--- config.mk ---
export PLATFORM = asap7
export DESIGN_NAME = sar_logic_ctrl_flat
export DESIGN_NICKNAME = d
export VERILOG_FILES = /design/src/rtl/sar_logic_ctrl_if.sv /design/src/rtl/sar_logic_ctrl.sv /design/src/flat_wrapper.sv
export SDC_FILE = /design/constraint.sdc
export NUM_CORES = 1
export LEC_CHECK = 0
export ABC_AREA = 0
export BUFFER_PORTS_ARGS = -buffer_cell BUFx2_ASAP7_75t_R
export CAP_MARGIN = 20
export CORE_UTILIZATION = 40
export CORNER = BC
export DETAILED_ROUTE_END_ITERATION = 10
export SYNTH_ARGS = -nofsm -noshare
export SYNTH_HDL_FRONTEND = slang
export SYNTH_SLANG_ARGS = --single-unit
export TNS_END_PERCENT = 1
--- constraint.sdc ---
# times in ps, capacitances in fF
create_clock -name clk -period 240 [get_ports clk]
set_input_delay 12 -clock clk [delete_from_list [all_inputs] [get_ports clk]]
set_output_delay 12 -clock clk [all_outputs]
set_load 1 [all_outputs]
--- src/rtl/sar_logic_ctrl_if.sv ---
// rtl/sar_logic_ctrl_if.sv - signal bundle between the SAR controller and its analog/pad side
//
// Purpose
//   Groups the conversion handshake and analog-macro control signals of
//   sar_logic_ctrl into one interface so the controller and its neighbours
//   connect through a single port.
//
// Parameters
//   WIDTH      result / DAC code width (must match the controller's WIDTH)
//
// Signals (direction as seen from the controller, modport master)
//   start      in   request a conversion (level-sampled while idle)
//   comp_in    in   comparator output, 1 = Vin above the DAC trial level
//   sh_sample  out  sample-and-hold control, 1 = track, 0 = hold
//   comp_en_n  out  comparator enable, active-low
//   dac_code   out  trial code to the R2R DAC
//   result     out  last completed conversion
//   valid      out  one-cycle strobe when result updates
//   busy       out  conversion in progress
//
// Modports
//   master     the controller
//   slave      the analog macros / top-level glue driving start and comp_in

interface sar_logic_ctrl_if #(
  parameter int WIDTH = 8
);

  logic             start;
  logic             comp_in;
  logic             sh_sample;
  logic             comp_en_n;
  logic [WIDTH-1:0] dac_code;
  logic [WIDTH-1:0] result;
  logic             valid;
  logic             busy;

  modport master (
    input  start,
    input  comp_in,
    output sh_sample,
    output comp_en_n,
    output dac_code,
    output result,
    output valid,
    output busy
  );

  modport slave (
    output start,
    output comp_in,
    input  sh_sample,
    input  comp_en_n,
    input  dac_code,
    input  result,
    input  valid,
    input  busy
  );

endinterface

--- src/rtl/sar_logic_ctrl.sv ---
// rtl/sar_logic_ctrl.sv - successive-approximation controller for the SAR ADC analog macros
//
// Purpose
//   Sequences one SAR conversion: holds the sample-and-hold in track mode for
//   SAMPLE_CYCLES, then resolves one bit per step MSB first. Each step drives
//   the trial code to the R2R DAC, waits SETTLE_CYCLES for the DAC to settle,
//   then enables the comparator for one cycle and keeps or drops the trial
//   bit. The finished word is presented on result with a one-cycle valid.
//
//   Start-to-valid latency: SAMPLE_CYCLES + WIDTH*(SETTLE_CYCLES+1) + 1 cycles.
//
// Parameters
//   WIDTH          result / DAC code width (8 for the R2R DAC)
//   SAMPLE_CYCLES  cycles sh_sample stays high for acquisition (>= 1)
//   SETTLE_CYCLES  DAC settle cycles before each comparator read (>= 1)
//
// Build option
//   SAR_CONTINUOUS_EN  when defined, DONE goes straight back to SAMPLE while
//                      start is high, giving back-to-back conversions with no
//                      idle cycle. When undefined, DONE always returns to IDLE.
//
// Ports
//   clk   in   system clock, single domain
//   rst   in   asynchronous active-high reset
//   bus   sar_logic_ctrl_if.master: start/comp_in in; sh_sample, comp_en_n,
//         dac_code, result, valid, busy out (all outputs registered)

module sar_logic_ctrl #(
  parameter int WIDTH         = 8,
  parameter int SAMPLE_CYCLES = 2,
  parameter int SETTLE_CYCLES = 1
) (
  input  logic                  clk,
  input  logic                  rst,
  sar_logic_ctrl_if.master      bus
);

  // Illegal configurations stop elaboration rather than produce a
  // controller with a zero-length acquisition or settle window.
  if (WIDTH < 1) begin : g_bad_width
    $error("sar_logic_ctrl: WIDTH must be >= 1");
  end
  if (SAMPLE_CYCLES < 1) begin : g_bad_sample
    $error("sar_logic_ctrl: SAMPLE_CYCLES must be >= 1");
  end
  if (SETTLE_CYCLES < 1) begin : g_bad_settle
    $error("sar_logic_ctrl: SETTLE_CYCLES must be >= 1");
  end

  localparam int SCW = $clog2(SAMPLE_CYCLES + 1);
  localparam int TCW = $clog2(SETTLE_CYCLES + 1);
  localparam int IW  = (WIDTH > 1) ? $clog2(WIDTH) : 1;

  // Counters run down to zero, so they are loaded with (cycles - 1).
  localparam logic [SCW-1:0] SMP_LOAD = SCW'(SAMPLE_CYCLES - 1);
  localparam logic [TCW-1:0] STL_LOAD = TCW'(SETTLE_CYCLES - 1);
  localparam logic [IW-1:0]  IDX_MSB  = IW'(WIDTH - 1);

  typedef enum logic [2:0] {
    S_IDLE,
    S_SAMPLE,
    S_SETTLE,
    S_COMPARE,
    S_DONE
  } state_t;

  state_t           state;
  logic [SCW-1:0]   smp_cnt;
  logic [TCW-1:0]   stl_cnt;
  logic [IW-1:0]    idx;
  logic [WIDTH-1:0] work;
  logic [WIDTH-1:0] resolved;

  // Returns w with bit b forced high: the next trial code.
  function automatic logic [WIDTH-1:0] with_bit(input logic [WIDTH-1:0] w,
                                                input logic [IW-1:0]    b);
    logic [WIDTH-1:0] t;
    t    = w;
    t[b] = 1'b1;
    return t;
  endfunction

  // Working word with the bit under test replaced by the comparator decision.
  // comp_in is taken raw: the comparator is clocked by clk on the analog side.
  always_comb begin
    resolved      = work;
    resolved[idx] = bus.comp_in;
  end

  always_ff @(posedge clk or posedge rst) begin
    if (rst) begin
      state         <= S_IDLE;
      smp_cnt       <= '0;
      stl_cnt       <= '0;
      idx           <= '0;
      work          <= '0;
      bus.sh_sample <= 1'b0;
      bus.comp_en_n <= 1'b1;
      bus.dac_code  <= '0;
      bus.result    <= '0;
      bus.valid     <= 1'b0;
      bus.busy      <= 1'b0;
    end else begin
      bus.valid <= 1'b0;

      case (state)
        S_IDLE: begin
          if (bus.start) begin
            state         <= S_SAMPLE;
            bus.busy      <= 1'b1;
            bus.sh_sample <= 1'b1;
            bus.dac_code  <= '0;
            idx           <= IDX_MSB;
            work          <= '0;
            smp_cnt       <= SMP_LOAD;
          end
        end

        S_SAMPLE: begin
          if (smp_cnt == '0) begin
            // Hold the input and present the MSB trial code.
            state         <= S_SETTLE;
            bus.sh_sample <= 1'b0;
            bus.dac_code  <= with_bit(work, idx);
            stl_cnt       <= STL_LOAD;
          end else begin
            smp_cnt <= smp_cnt - SCW'(1);
          end
        end

        S_SETTLE: begin
          if (stl_cnt == '0) begin
            state         <= S_COMPARE;
            bus.comp_en_n <= 1'b0;
          end else begin
            stl_cnt <= stl_cnt - TCW'(1);
          end
        end

        S_COMPARE: begin
          work          <= resolved;
          bus.comp_en_n <= 1'b1;
          if (idx == '0) begin
            // Last bit resolved: publish the word in the DONE cycle.
            state        <= S_DONE;
            bus.result   <= resolved;
            bus.valid    <= 1'b1;
            bus.dac_code <= resolved;
          end else begin
            // Index only decrements while nonzero, so it never wraps.
            state        <= S_SETTLE;
            idx          <= idx - IW'(1);
            bus.dac_code <= with_bit(resolved, idx - IW'(1));
            stl_cnt      <= STL_LOAD;
          end
        end

        S_DONE: begin
`ifdef SAR_CONTINUOUS_EN
          if (bus.start) begin
            // Back-to-back conversion: skip IDLE, busy stays high.
            state         <= S_SAMPLE;
            bus.sh_sample <= 1'b1;
            bus.dac_code  <= '0;
            idx           <= IDX_MSB;
            work          <= '0;
            smp_cnt       <= SMP_LOAD;
          end else begin
            state        <= S_IDLE;
            bus.busy     <= 1'b0;
            bus.dac_code <= '0;
          end
`else
          state        <= S_IDLE;
          bus.busy     <= 1'b0;
          bus.dac_code <= '0;
`endif
        end

        default: begin
          state         <= S_IDLE;
          bus.busy      <= 1'b0;
          bus.sh_sample <= 1'b0;
          bus.comp_en_n <= 1'b1;
          bus.dac_code  <= '0;
        end
      endcase
    end
  end

endmodule

--- src/flat_wrapper.sv ---
// flat-port wrapper written by rule: the top's interface ports become plain ports
module sar_logic_ctrl_flat 
#(
  parameter int WIDTH         = 8,
  parameter int SAMPLE_CYCLES = 2,
  parameter int SETTLE_CYCLES = 1
)
  (clk, rst, bus_start, bus_comp_in, bus_sh_sample, bus_comp_en_n, bus_dac_code, bus_result, bus_valid, bus_busy);
  sar_logic_ctrl_if #(.WIDTH(WIDTH)) bus_i ();
  input  logic clk;
  input  logic rst;
  input wire logic [$bits(bus_i.start)-1:0] bus_start;
  input wire logic [$bits(bus_i.comp_in)-1:0] bus_comp_in;
  output wire logic [$bits(bus_i.sh_sample)-1:0] bus_sh_sample;
  output wire logic [$bits(bus_i.comp_en_n)-1:0] bus_comp_en_n;
  output wire logic [$bits(bus_i.dac_code)-1:0] bus_dac_code;
  output wire logic [$bits(bus_i.result)-1:0] bus_result;
  output wire logic [$bits(bus_i.valid)-1:0] bus_valid;
  output wire logic [$bits(bus_i.busy)-1:0] bus_busy;
  assign bus_i.start = bus_start;
  assign bus_i.comp_in = bus_comp_in;
  assign bus_sh_sample = bus_i.sh_sample;
  assign bus_comp_en_n = bus_i.comp_en_n;
  assign bus_dac_code = bus_i.dac_code;
  assign bus_result = bus_i.result;
  assign bus_valid = bus_i.valid;
  assign bus_busy = bus_i.busy;
  sar_logic_ctrl #(.WIDTH(WIDTH), .SAMPLE_CYCLES(SAMPLE_CYCLES), .SETTLE_CYCLES(SETTLE_CYCLES)) u_core (.clk(clk), .rst(rst), .bus(bus_i));
endmodule
[Word-level counts from Yosys, hierarchy flattened]
Cells that the tools add are included.
Word-level totals
  register bits: 37
  input bits: 4
  output and inout port bits: 20
  logic and storage cells: 86
Operators by class
  add/sub/neg operators: 3
  order comparisons: 4
  equality and inequality tests: 9
  mux-type cells: 32
  bitwise logic cells: 6
  reductions and logical operators: 21
Operator list (count)
  8-bit case mux with 4 select lines: 1
  8-bit two-way mux: 3
  3-bit two-way mux: 6
  3-bit AND reduction: 6
  8-bit OR: 2
  8-bit case mux with 2 select lines: 1
  3-bit case mux with 4 select lines: 1
  1-bit two-way mux: 9
  3-bit OR reduction: 3
  8-bit bitwise mux: 1
  3-bit by 4-bit < comparator with 1-bit output (second input constant): 2
  2-bit != test (second input constant): 4
  2-bit AND reduction: 4
  1-bit demux with 3-bit select: 2
  3-bit by 2-bit equality test with 1-bit output (second input constant): 2
  3-bit by 1-bit >= comparator with 1-bit output (second input constant): 2
  3-bit zero test: 2
  1-bit case mux with 3 select lines: 2
  3-bit case mux with 2 select lines: 1
  2-bit two-way mux: 2
  1-bit inverter: 4
  1-bit case mux with 2 select lines: 2
  2-bit case mux with 2 select lines: 1
  2-bit nonzero test: 2
  9 further kinds: 10

[Depth between registers and ports, before layout]
Gate-level depths: netlist of the first run.
  depth after elaboration: 8
  depth in mapped cells: 8
  mapped depth without buffers: 6

[Worst setup path after synthesis of the first run]
No wires, ideal clock.
  kind: register to register
  from: register u_core.state[0]
  to: register u_core.bus.result[2] (netlist name)
  setup time: 14.6 ps
  data arrival time: 163.8 ps
  data required time: 225.4 ps
  path slack: 61.6 ps
  stages on the path, launching flop included: 8
  buffers on the path: 1
  period minus slack after synthesis: 178.4 ps
  cells stage by stage: DFFASRHQNx1 NOR2x2 AND2x4 NAND2x2 INVx4 BUFx12f NAND2x1 OA21x2
On the way
  cells in the longest elaborated chain, start to end: 2
Ends and longest elaborated chain
  start: declaration: line sar_logic_ctrl.sv:67  | state_t state;
  start signal: assignment: line sar_logic_ctrl.sv:92  | state <= S_IDLE;
  start signal: assignment: line sar_logic_ctrl.sv:109  | state <= S_SAMPLE;
  start signal: assignment: line sar_logic_ctrl.sv:122  | state <= S_SETTLE;
  3-bit by 2-bit equality test with 1-bit output: line sar_logic_ctrl.sv:106  | case (state)
  2-bit AND reduction (no source line)
No other way between the ends.
A chain may end at the register's enable or synchronous reset.

[Worst setup path after layout of the first run]
  from: register u_core.state[0]
  to: register u_core.bus.dac_code[4] (netlist name)
On the way
  cells in the longest elaborated chain, start to end: 3
  elaborated cells on any way between the ends: 9
  classes of those cells: eq/ne: 5; mux: 1; bitwise: 1; reduce/logical: 2
Ends and longest elaborated chain (line)
  3-bit by 1-bit equality test with 1-bit output (tied with other cells): sar_logic_ctrl.sv:106
  2-bit by 1-bit != test with 1-bit output (no source line) (tied with other cells)
  3-bit AND reduction (no source line)
Parallel ways exist; a longest one is shown, timed or not.

==> out/qor.yml, run 1 <==
synthesis:
  synth_area_leaders: "DFFASRHQNx1, AO21x1, INVx1"
  synth.avg_cell_area_um2: 0.140
  yosysTopAreaCellShare_pct: 43.6
  seq_area_frac_synth_pct: 43.6
  ys_types: 34
  synth_common_cells: "INVx1, DFFASRHQNx1, AO21x1"
  ys_ff_latch: 36
  yosys_warnings: 1
  syn_inst: 224
  synth_ff_type: "DFFASRHQNx1"
  async_flop_share_pct: 100
  synth_top_cell_by_area: "DFFASRHQNx1"
  yosysMostFrequentCell: "INVx1"
  syn_area_um2: 31.3
power:
  power.leakage_nw: 16.7
  p_comb_share_pct: 57.8
  pwr-share-clk_pct: 10.2
  power_frac_seq_pct: 32.0
  intPower_w: 0.000752
  ir_drop_v: 0.00668
  switching_share_pct: 42.4
  power_density_mw_per_mm2: 36000
  p_sw_w: 0.000555
timing:
  rsz0062_at_grt: "no"
  period_needed_ps: 196
  setup_violations: 0
  setup_tns_ps: 0
  worst_slack_ps: 44.1
  fin_worst_skew_ps: 3.49
  finalHoldViolCount: 0
  tightest_slew_ps: 78.1
  timing.hold.ws_ps: 0.860
  timing.final.crit_share_pct: 81.6
  finalMaxSlewViolations: 0
  relSlewSlack_pct: 75.6
  max_freq_ghz: 5.11
clocking:
  cts_resized: 0
  clockBufferDepth: 2
  cts_buffers: 5
  clkTransAtPathRegs_ps: 25
  root_buffer: "BUFx2"
  cts_tree: "built"
  insertion_delay_ps: 38
  htreeDepth: 2
  clock_sinks: 36
grt:
  grt_max_degree: 37
  grt_pass1_wl_um: 951
  overflow: 0
  grt_pass1_vias: 1982
  grt_usage_pct: 6.06
min_path:
  min_to: "u_core.work[2]$_DFFE_PP0P_"
  hp-start: "bus_comp_in"
  hold_class: "primary input to flop"
  hold_depth: 2
die:
  die_w_um: 10.9
  core_area_um2: 76.0
  initial_core_util_pct: 41.2
  row_count: 32
  dieArea_um2: 118
  dieHeight_um: 10.9
  io_pins: 24
drt:
  drt-pass1-iter-count: 3
  post_drt_wl_per_cell_um: 1.65
  vias: 2218
  top_layer_used: "M5"
  drt_drc_violations_left: 0
  route.layer.m2.wl_um: 238
  wl_m4_um: 45
  wl_m3_um: 267
  drt_iter0_markers: 39
  ant_nets: 0
  vias_per_cell: 6.41
  totalWireLength_um: 570
flow_run:
  maxCapViolations: 0
placement:
  numPortBuffers: 23
  gp_congestion: 0.524
  dpl.hpwl_um: 414
  dp_slack_ps: 47.9
  dp.cells: 338
status:
  status: "completed"
setup_path:
  r2r-end: "u_core.bus.dac_code[4]$_DFFE_PP0P_"
  worstPathMaxFanout: 10
  worst-setup-path-type: "flop to flop"
  ff2ff_path_depth: 4
  cp_slowest_cell: "DFFASRHQNx1"
  crit_arrival_ps: 222
  end_kind: "flop"
  max_stage_delay_ps: 62
  cp_cell_sequence: "INVx1 > AND3x1 > OAI21x1 > AO31x2"
  start_kind: "flop"
  crit_required_ps: 266
  rr_startpoint: "u_core.state[0]$_DFFE_PP0P_"
  regToRegSetupSlack_ps: 44
final_layout:
  antenna_cells: 0
  drive_gt1_share_pct: 27.7
  fill_cells: 436
  stdcell_count: 346
  nNetsFinal: 286
  area_growth_pct: 15.9
==> cell usage in the layout, fill, tap and decap left out, drive strengths merged <==
cell / n
INV: 41
AOI22: 1
TIEHI: 36
AO32: 8
OR2: 3
AND5: 1
DFFASRHQN: 36
AND3: 10
AO221: 3
AO21: 21
AND4: 5
NOR2: 6
AOI221: 1
AO31: 5
NAND2: 12
OR3: 8
AOI21: 7
OA22: 2
AO22: 1
NAND3: 1
BUF: 40
OA211: 12
AND2: 4
OAI21: 4
AOI211: 2
OA21: 9
OR4: 3
==> worst max-delay path by stage <==
stage                                start                                  to  slack, ps
2_1_floorplan  u_core.state[0]$_DFFE_PP0P_    u_core.bus.result[2]$_DFFE_PP0P_         62
3_3_place_gp   u_core.state[0]$_DFFE_PP0P_  u_core.bus.dac_code[6]$_DFFE_PP0P_         48
3_5_place_dp   u_core.state[0]$_DFFE_PP0P_  u_core.bus.dac_code[6]$_DFFE_PP0P_         48
4_1_cts        u_core.state[0]$_DFFE_PP0P_  u_core.bus.dac_code[5]$_DFFE_PP0P_         44
5_1_grt        u_core.state[0]$_DFFE_PP0P_  u_core.bus.dac_code[5]$_DFFE_PP0P_         35
6_report       u_core.state[0]$_DFFE_PP0P_  u_core.bus.dac_code[4]$_DFFE_PP0P_         44
==> cells by family (layout without fill, tap and decap cells) <==
family / Yosys count / after routing / synth area share [%]
DFF: 36 / 36 / 43.6
AOI/OAI and AO/OA: 76 / 76 / 29.0
other: 1 / 36 / 0.140
and+or+nand+nor: 53 / 53 / 16.1
buffers and inverters: 58 / 81 / 11.2
==> critical path: cells and delay by family (launching register included) <==
kind | cells | cell delay, ps
buffers and inverters | 1 | 22
AOI/OAI and AO/OA | 2 | 65
DFF | 1 | 62
and+or+nand+nor | 1 | 31
==> metrics by stage <==
stage,total power (W),area (µm²),utilization (%)
final,0.00131,36.3,47.8
after global routing,0.00136,36.3,47.8
after CTS,0.00131,36.3,47.8
after detailed placement,0.00118,35.6,46.8
after global placement,0.00118,35.6,46.8
after floorplan,0.00108,32.9,-
==> sequential cells by signal, summed over array words and instances (netlist names) <==
name and cells:
u_core.bus.busy 1, u_core.bus.comp_en_n 1, u_core.bus.dac_code 8, u_core.bus.result 8
u_core.bus.sh_sample 1, u_core.bus.valid 1, u_core.idx 3, u_core.smp_cnt 2
u_core.state 3, u_core.work 8
==> cell type report <==
type / count / area [µm²] / share of cell area, %
multi-input combinational: 129 / 14.1 / 38.9
sequential: 36 / 13.6 / 37.6
tie: 36 / 1.57 / 4.34
inverter: 41 / 1.84 / 5.06
tap: 64 / 1.87 / 5.14
timing repair buffer: 33 / 2.60 / 7.15
clock buffer: 7 / 0.671 / 1.85
==> metal layers <==
metal	track usage [%]	up-vias
M6	0	0
M7	0	-
M1	-	852
M5	1.94	0
M2	14.9	1229
M3	11.2	120
M4	1.77	17
==> power groups by stage <==
stage	logic (W)	registers (W)	clock network [W]
after floorplan	0.000683	0.000396	0
after detailed placement	0.000755	0.000427	0
final	0.000755	0.000419	0.000133
after global routing	0.000795	0.000426	0.000142
after CTS	0.000757	0.000419	0.000136
after global placement	0.000752	0.000426	0
==> repair_timing <==
item / in CTS / in global routing
endpoints found under the hold margin: 36 / 0
hold buffers: 1 / 0
setup buffers: 0 / 0
Power figures use the tool's default switching activity.
==> inputs of run 2 (changes only) <==
Clock period 240 ps to 180 ps, I/O delays scaled along.
==> out/qor.yml, run 2 (same netlist as run 1, synthesis figures left out) <==
status:
  status: "completed"
grt:
  grt_pass1_wl_um: 985  # +3.6%
  grt_usage_pct: 6.39  # +0.33 points
  overflow: 0  # unchanged
  grt_max_degree: 28  # -24%
  grt_pass1_vias: 2020  # +1.9%
placement:
  dpl.hpwl_um: 449  # +8.3%
  gp_congestion: 0.529  # +0.92%
  dp.cells: 350  # +3.6%
  numPortBuffers: 23  # unchanged
setup_path:
  path_buf_inv: 2  # +1
  critPathLaunch: "u_core.state[1]$_DFFE_PP0P_"
  crit_required_ps: 206  # -60 ps
  path_delay_family: "flip-flops"
  worstPathMaxFanout: 11  # +1
  max_stage_delay_ps: 63  # about the same
  worst-setup-path-type: "flop to flop"
  cp_slowest_cell: "DFFASRHQNx1"
  end_kind: "flop"
  cp_cell_sequence: "NOR2x2 > AND2x4 > NAND2x2 > INVx4 > BUFx6f > NAND2x1 > OA21x2"
  crit_arrival_ps: 200  # -22 ps
  start_kind: "flop"
  rr_startpoint: "u_core.state[1]$_DFFE_PP0P_"
drt:
  post_drt_wl_per_cell_um: 1.65  # +0.28%
  drt_iter0_markers: 103  # +160%
  ant_nets: 0  # unchanged
  drt-pass1-iter-count: 3  # unchanged
  drt_drc_violations_left: 0  # unchanged
  vias: 2287  # +3.1%
  totalWireLength_um: 598  # +4.9%
  vias_per_cell: 6.32  # -1.4%
final_layout:
  layout_commonest_cell: "INVx1"
  final_util_pct: 49.8  # +2.1 points
  stdcell_count: 362  # +4.6%
  reg_top3: "u_core.bus.dac_code (8), u_core.bus.result (8), u_core.work (8)"
  area_growth_pct: 20.9
  final_cell_mix: "INVx1, DFFASRHQNx1, TIEHIx1"
  antenna_cells: 0  # unchanged
  fill_cells: 428  # -1.8%
  drive_gt1_share_pct: 31.5  # +3.9 points
  nNetsFinal: 302  # +5.6%
clocking:
  htreeDepth: 2  # unchanged
  clock_sinks: 36  # unchanged
  cts_buffers: 5  # unchanged
  clkTransAtPathRegs_ps: 25  # about the same
  insertion_delay_ps: 38  # about the same
  cts_resized: 0  # unchanged
  root_buffer: "BUFx2"
  clockBufferDepth: 2  # unchanged
  cts_tree: "built"
power:
  p_sw_w: 0.000764  # +38%
  ir_drop_v: 0.00980  # +47%
  power.leakage_nw: 18.2  # +8.6%
  switching_share_pct: 41.6  # -0.84 points
  intPower_w: 0.00107  # +43%
  power_density_mw_per_mm2: 48500  # +35%
  power_w: 0.00184  # +40%
  pwr-share-clk_pct: 10.1  # about the same
  power_frac_seq_pct: 29.1  # -2.9 points
  p_comb_share_pct: 60.8  # +3.0 points
timing:
  timing.final.crit_share_pct: 96.3  # +15 points
  finalHoldViolCount: 0  # unchanged
  relSlewSlack_pct: 78.9  # +3.3 points
  fin_worst_skew_ps: 3.31  # -0.176 ps
  period_needed_ps: 173  # -22.6 ps
  max_freq_ghz: 5.77  # +13%
  tightest_slew_ps: 67.5  # -10.6 ps
  rsz0062_at_grt: "no"
  finalMaxSlewViolations: 0  # unchanged
  setup_violations: 0  # unchanged
  setup_tns_ps: 0  # unchanged
die:
  core_area_um2: 76.0  # unchanged
  initial_core_util_pct: 41.2  # unchanged
  dieHeight_um: 10.9  # unchanged
  dieArea_um2: 118  # unchanged
  io_pins: 24  # unchanged
  row_count: 32  # unchanged
  die_w_um: 10.9  # unchanged
min_path:
  hold_class: "primary input to asynchronous set/reset pin"
flow_run:
  maxCapViolations: 0  # unchanged
## run 2: per-stage QoR
stage / hold slack [ps] / instance area (µm²) / setup WS [ps]
3_5_place_dp: 24.0 / 36.7 / 5.63
4_1_cts: 4.67 / 37.7 / 2.48
3_3_place_gp: 23.9 / 36.7 / 8.02
5_1_grt: 3.77 / 37.9 / 0.455
6_report: 3.68 / 37.9 / 6.73
2_1_floorplan: 23.9 / 32.9 / 1.58
## run 2: area by class of cell
class	count	area (µm²)	share of cell area, %
tap	64	1.87	4.92
inverter	41	1.84	4.85
tie	36	1.57	4.16
multi-input combinational	129	14.1	37.3
sequential	36	13.6	36.0
timing repair buffer	49	4.13	10.9
clock buffer	7	0.714	1.89
## run 2: power by group through the flow
stage | clock network [W] | logic (W) | registers (W)
floorplan | 0 | 0.000911 | 0.000527
global placement | 0 | 0.00111 | 0.000543
detailed placement | 0 | 0.00111 | 0.000545
CTS | 0.000188 | 0.00112 | 0.000535
global route | 0.000197 | 0.00117 | 0.000544
finish | 0.000186 | 0.00112 | 0.000534
## run 2: path summary, 6_finish.rpt
path / end / slack [ps] / cells past startpoint
max: u_core.bus.result[6]$_DFFE_PP0P_ / 7 / 7
min: u_core.bus.dac_code[5]$_DFFE_PP0P_ / 4 / 4
max reg2reg: u_core.bus.result[6]$_DFFE_PP0P_ / 7 / 7
min reg2reg: u_core.bus.comp_en_n$_DFFE_PP1P_ / 41 / 1
max in group asynchronous: u_core.bus.comp_en_n$_DFFE_PP1P_ / 122 / 5
min in group clk: u_core.bus.sh_sample$_DFFE_PP0P_ / 10 / 4
## run 2: tightest hold or removal path: stages
cell	delay, ps
BUFx2	10
BUFx2	12
BUFx2	12
INVx1	26
## run 2: what timing repair did
item | in CTS | in global routing
setup endpoints to repair | 0 | 1
setup buffers | 0 | 1
endpoints found under the hold margin | 15 | 0
hold buffers | 4 | 0
## run 2: per-layer routing
| layer | GRT usage (%) | routed length, µm |
|---|---|---|
| M5 | 1.88 | 15 |
| M2 | 16.2 | 258 |
| M4 | 2.01 | 45 |
| M6 | 0 | 0 |
| M3 | 11.3 | 279 |
| M7 | 0 | 0 |
==> inputs of run 3 (changes only) <==
Clock period 180 ps to 160 ps, I/O delays scaled along.
==> out/qor.yml, run 3 (same netlist as run 1, synthesis figures left out) <==
final_layout:
  stdcell_count: 378  # +4.4%
  final_cell_mix: "INVx1, DFFASRHQNx1, TIEHIx1"
  fill_cells: 438  # +2.3%
  drive_gt1_share_pct: 36.3  # +4.8 points
  antenna_cells: 0  # unchanged
  nNetsFinal: 318  # +5.3%
  reg_top3: "u_core.bus.dac_code (8), u_core.bus.result (8), u_core.work (8)"
  area_growth_pct: 26.4
  layout_commonest_cell: "INVx1"
clocking:
  clockBufferDepth: 2  # unchanged
  htreeDepth: 2  # unchanged
  cts_buffers: 5  # unchanged
  insertion_delay_ps: 38  # about the same
  root_buffer: "BUFx2"
  clkTransAtPathRegs_ps: 26  # about the same
  clock_sinks: 36  # unchanged
  cts_tree: "built"
placement:
  gp_congestion: 0.547  # +3.4%
  numPortBuffers: 23  # unchanged
  dp.cells: 365  # +4.3%
  dpl.hpwl_um: 465  # +3.8%
setup_path:
  ff2ff_path_depth: 5  # -2
  crit_arrival_ps: 194  # -6 ps
  start_kind: "flop"
  cp_slowest_cell: "DFFASRHQNx1"
  path_buf_inv: 2  # unchanged
  crit_required_ps: 186  # -20 ps
  cp.depth: 5  # -2
  end_kind: "flop"
  worstPathMaxFanout: 7  # -4
  worst-setup-path-type: "flop to flop"
  path_delay_family: "flip-flops"
  max_stage_delay_ps: 59  # -4 ps
  cp_cell_sequence: "BUFx6f > OR3x1 > INVx1 > AO221x1 > AO31x2"
drt:
  drt-pass1-iter-count: 3  # unchanged
  drt_iter0_markers: 67  # -35%
  drt_drc_violations_left: 0  # unchanged
  wl_m4_um: 43  # -4.4%
  vias_per_cell: 6.19  # -2.1%
  wl_m3_um: 286  # +2.5%
  totalWireLength_um: 599  # +0.17%
  vias: 2338  # +2.2%
  route.layer.m2.wl_um: 255  # -1.2%
  ant_nets: 0  # unchanged
  post_drt_wl_per_cell_um: 1.58  # -4.1%
  top_layer_used: "M5"
grt:
  grt_pass1_wl_mm: 1.01  # +2.0%
  overflow: 0  # unchanged
  grt_pass1_vias: 2205  # +9.2%
  grt_usage_pct: 6.37  # -0.022 points
  grt_max_degree: 28  # unchanged
timing:
  rsz0062_at_grt: "yes"
  period_needed_ps: 167  # -5.85 ps
  finalHoldViolCount: 0  # unchanged
  fin_worst_skew_ps: 3.10  # -0.211 ps
  setup_violations: 20  # +20
  relSlewSlack_pct: 81.2  # +2.3 points
  tightest_slew_ps: 60.1  # -7.39 ps
  max_freq_ghz: 5.97  # +3.5%
  timing.final.crit_share_pct: 105  # +8.4 points
  worst_slack_ps: -7.42  # -14.1 ps
  finalMaxSlewViolations: 0  # unchanged
  setup_tns_ps: -80.8  # -80.8 ps
die:
  core_area_um2: 76.0  # unchanged
  initial_core_util_pct: 41.2  # unchanged
  row_count: 32  # unchanged
  io_pins: 24  # unchanged
  dieArea_um2: 118  # unchanged
  dieHeight_um: 10.9  # unchanged
  die_w_um: 10.9  # unchanged
status:
  status: "complete, but fails checks"
  violations: "negative setup slack"
power:
  power.leakage_nw: 20.0  # +10%
  ir_drop_v: 0.0102  # +3.8%
  power_density_mw_per_mm2: 55400  # +14%
min_path:
  hold_class: "primary input to asynchronous set/reset pin"
flow_run:
  maxCapViolations: 0  # unchanged
run 3: cell count changes in the layout (fill, tap and decap cells not counted), sizes merged:
| cell | delta |
|---|---|
| BUF | +15 |
| INV | +1 |
run 3: per-stage QoR:
stage	util [%]	setup WS, ps	total power, W	area, µm²	hold WS, ps
final	52.1	-7.42	0.00219	39.6	0.394
after global placement	50.3	-3.84	0.00196	38.2	20.7
after CTS	51.8	-6.78	0.00218	39.4	0.812
after global routing	52.1	-13.5	0.00228	39.6	1.30
after detailed placement	50.3	-8.10	0.00197	38.2	21.1
after floorplan	-	-17.0	0.00162	32.9	22.9
run 3: layer usage:
metal  up-vias  track usage (%)
M4          17             1.81
M2        1308             15.3
M6           0                0
M5           0             1.74
M7           -                0
M3          97             12.3
M1         916                -
run 3: power breakdown:
part | switching [W] | internal, W
sequential | 0.0000901 | 0.000505
clock | 0.000115 | 0.0000885
combinational | 0.000688 | 0.000707
run 3: final timing paths:
kind / start / endpoint / slack (ps)
worst max-delay path: u_core.idx[1]$_DFFE_PP0P_ / u_core.bus.dac_code[6]$_DFFE_PP0P_ / -7
worst min-delay path: rst / u_core.bus.dac_code[5]$_DFFE_PP0P_ / 0.4
worst max register to register: u_core.idx[1]$_DFFE_PP0P_ / u_core.bus.dac_code[6]$_DFFE_PP0P_ / -7
worst min register to register: u_core.bus.comp_en_n$_DFFE_PP1P_ / u_core.bus.comp_en_n$_DFFE_PP1P_ / 41
max in group asynchronous: rst / u_core.idx[2]$_DFFE_PP0P_ / 104
min in group clk: bus_start / u_core.bus.sh_sample$_DFFE_PP0P_ / 9
run 3: cell type report:
type / count / area, µm² / area share [%]
inverters: 41 / 1.84 / 4.64
flip-flops and latches: 36 / 13.6 / 34.4
well taps: 64 / 1.87 / 4.71
clock inverters: 1 / 0.0875 / 0.221
clock buffers: 6 / 0.598 / 1.51
tie cells: 36 / 1.57 / 3.97
repair buffers: 65 / 5.73 / 14.5
multi-input cells: 129 / 14.3 / 36.0
run 3: worst min-delay path, stage by stage:
cell,delay (ps)
BUFx2,10
BUFx2,12
BUFx2,12
INVx1,24
run 3: repair_timing:
item / 4_1_cts / 5_1_grt
endpoints found under the setup margin: 19 / 26
setup buffers: 2 / 0
hold buffers: 4 / 0
hold endpoints to repair: 14 / 0
pin swaps: 7 / 4
gates resized for setup: 1 / 5
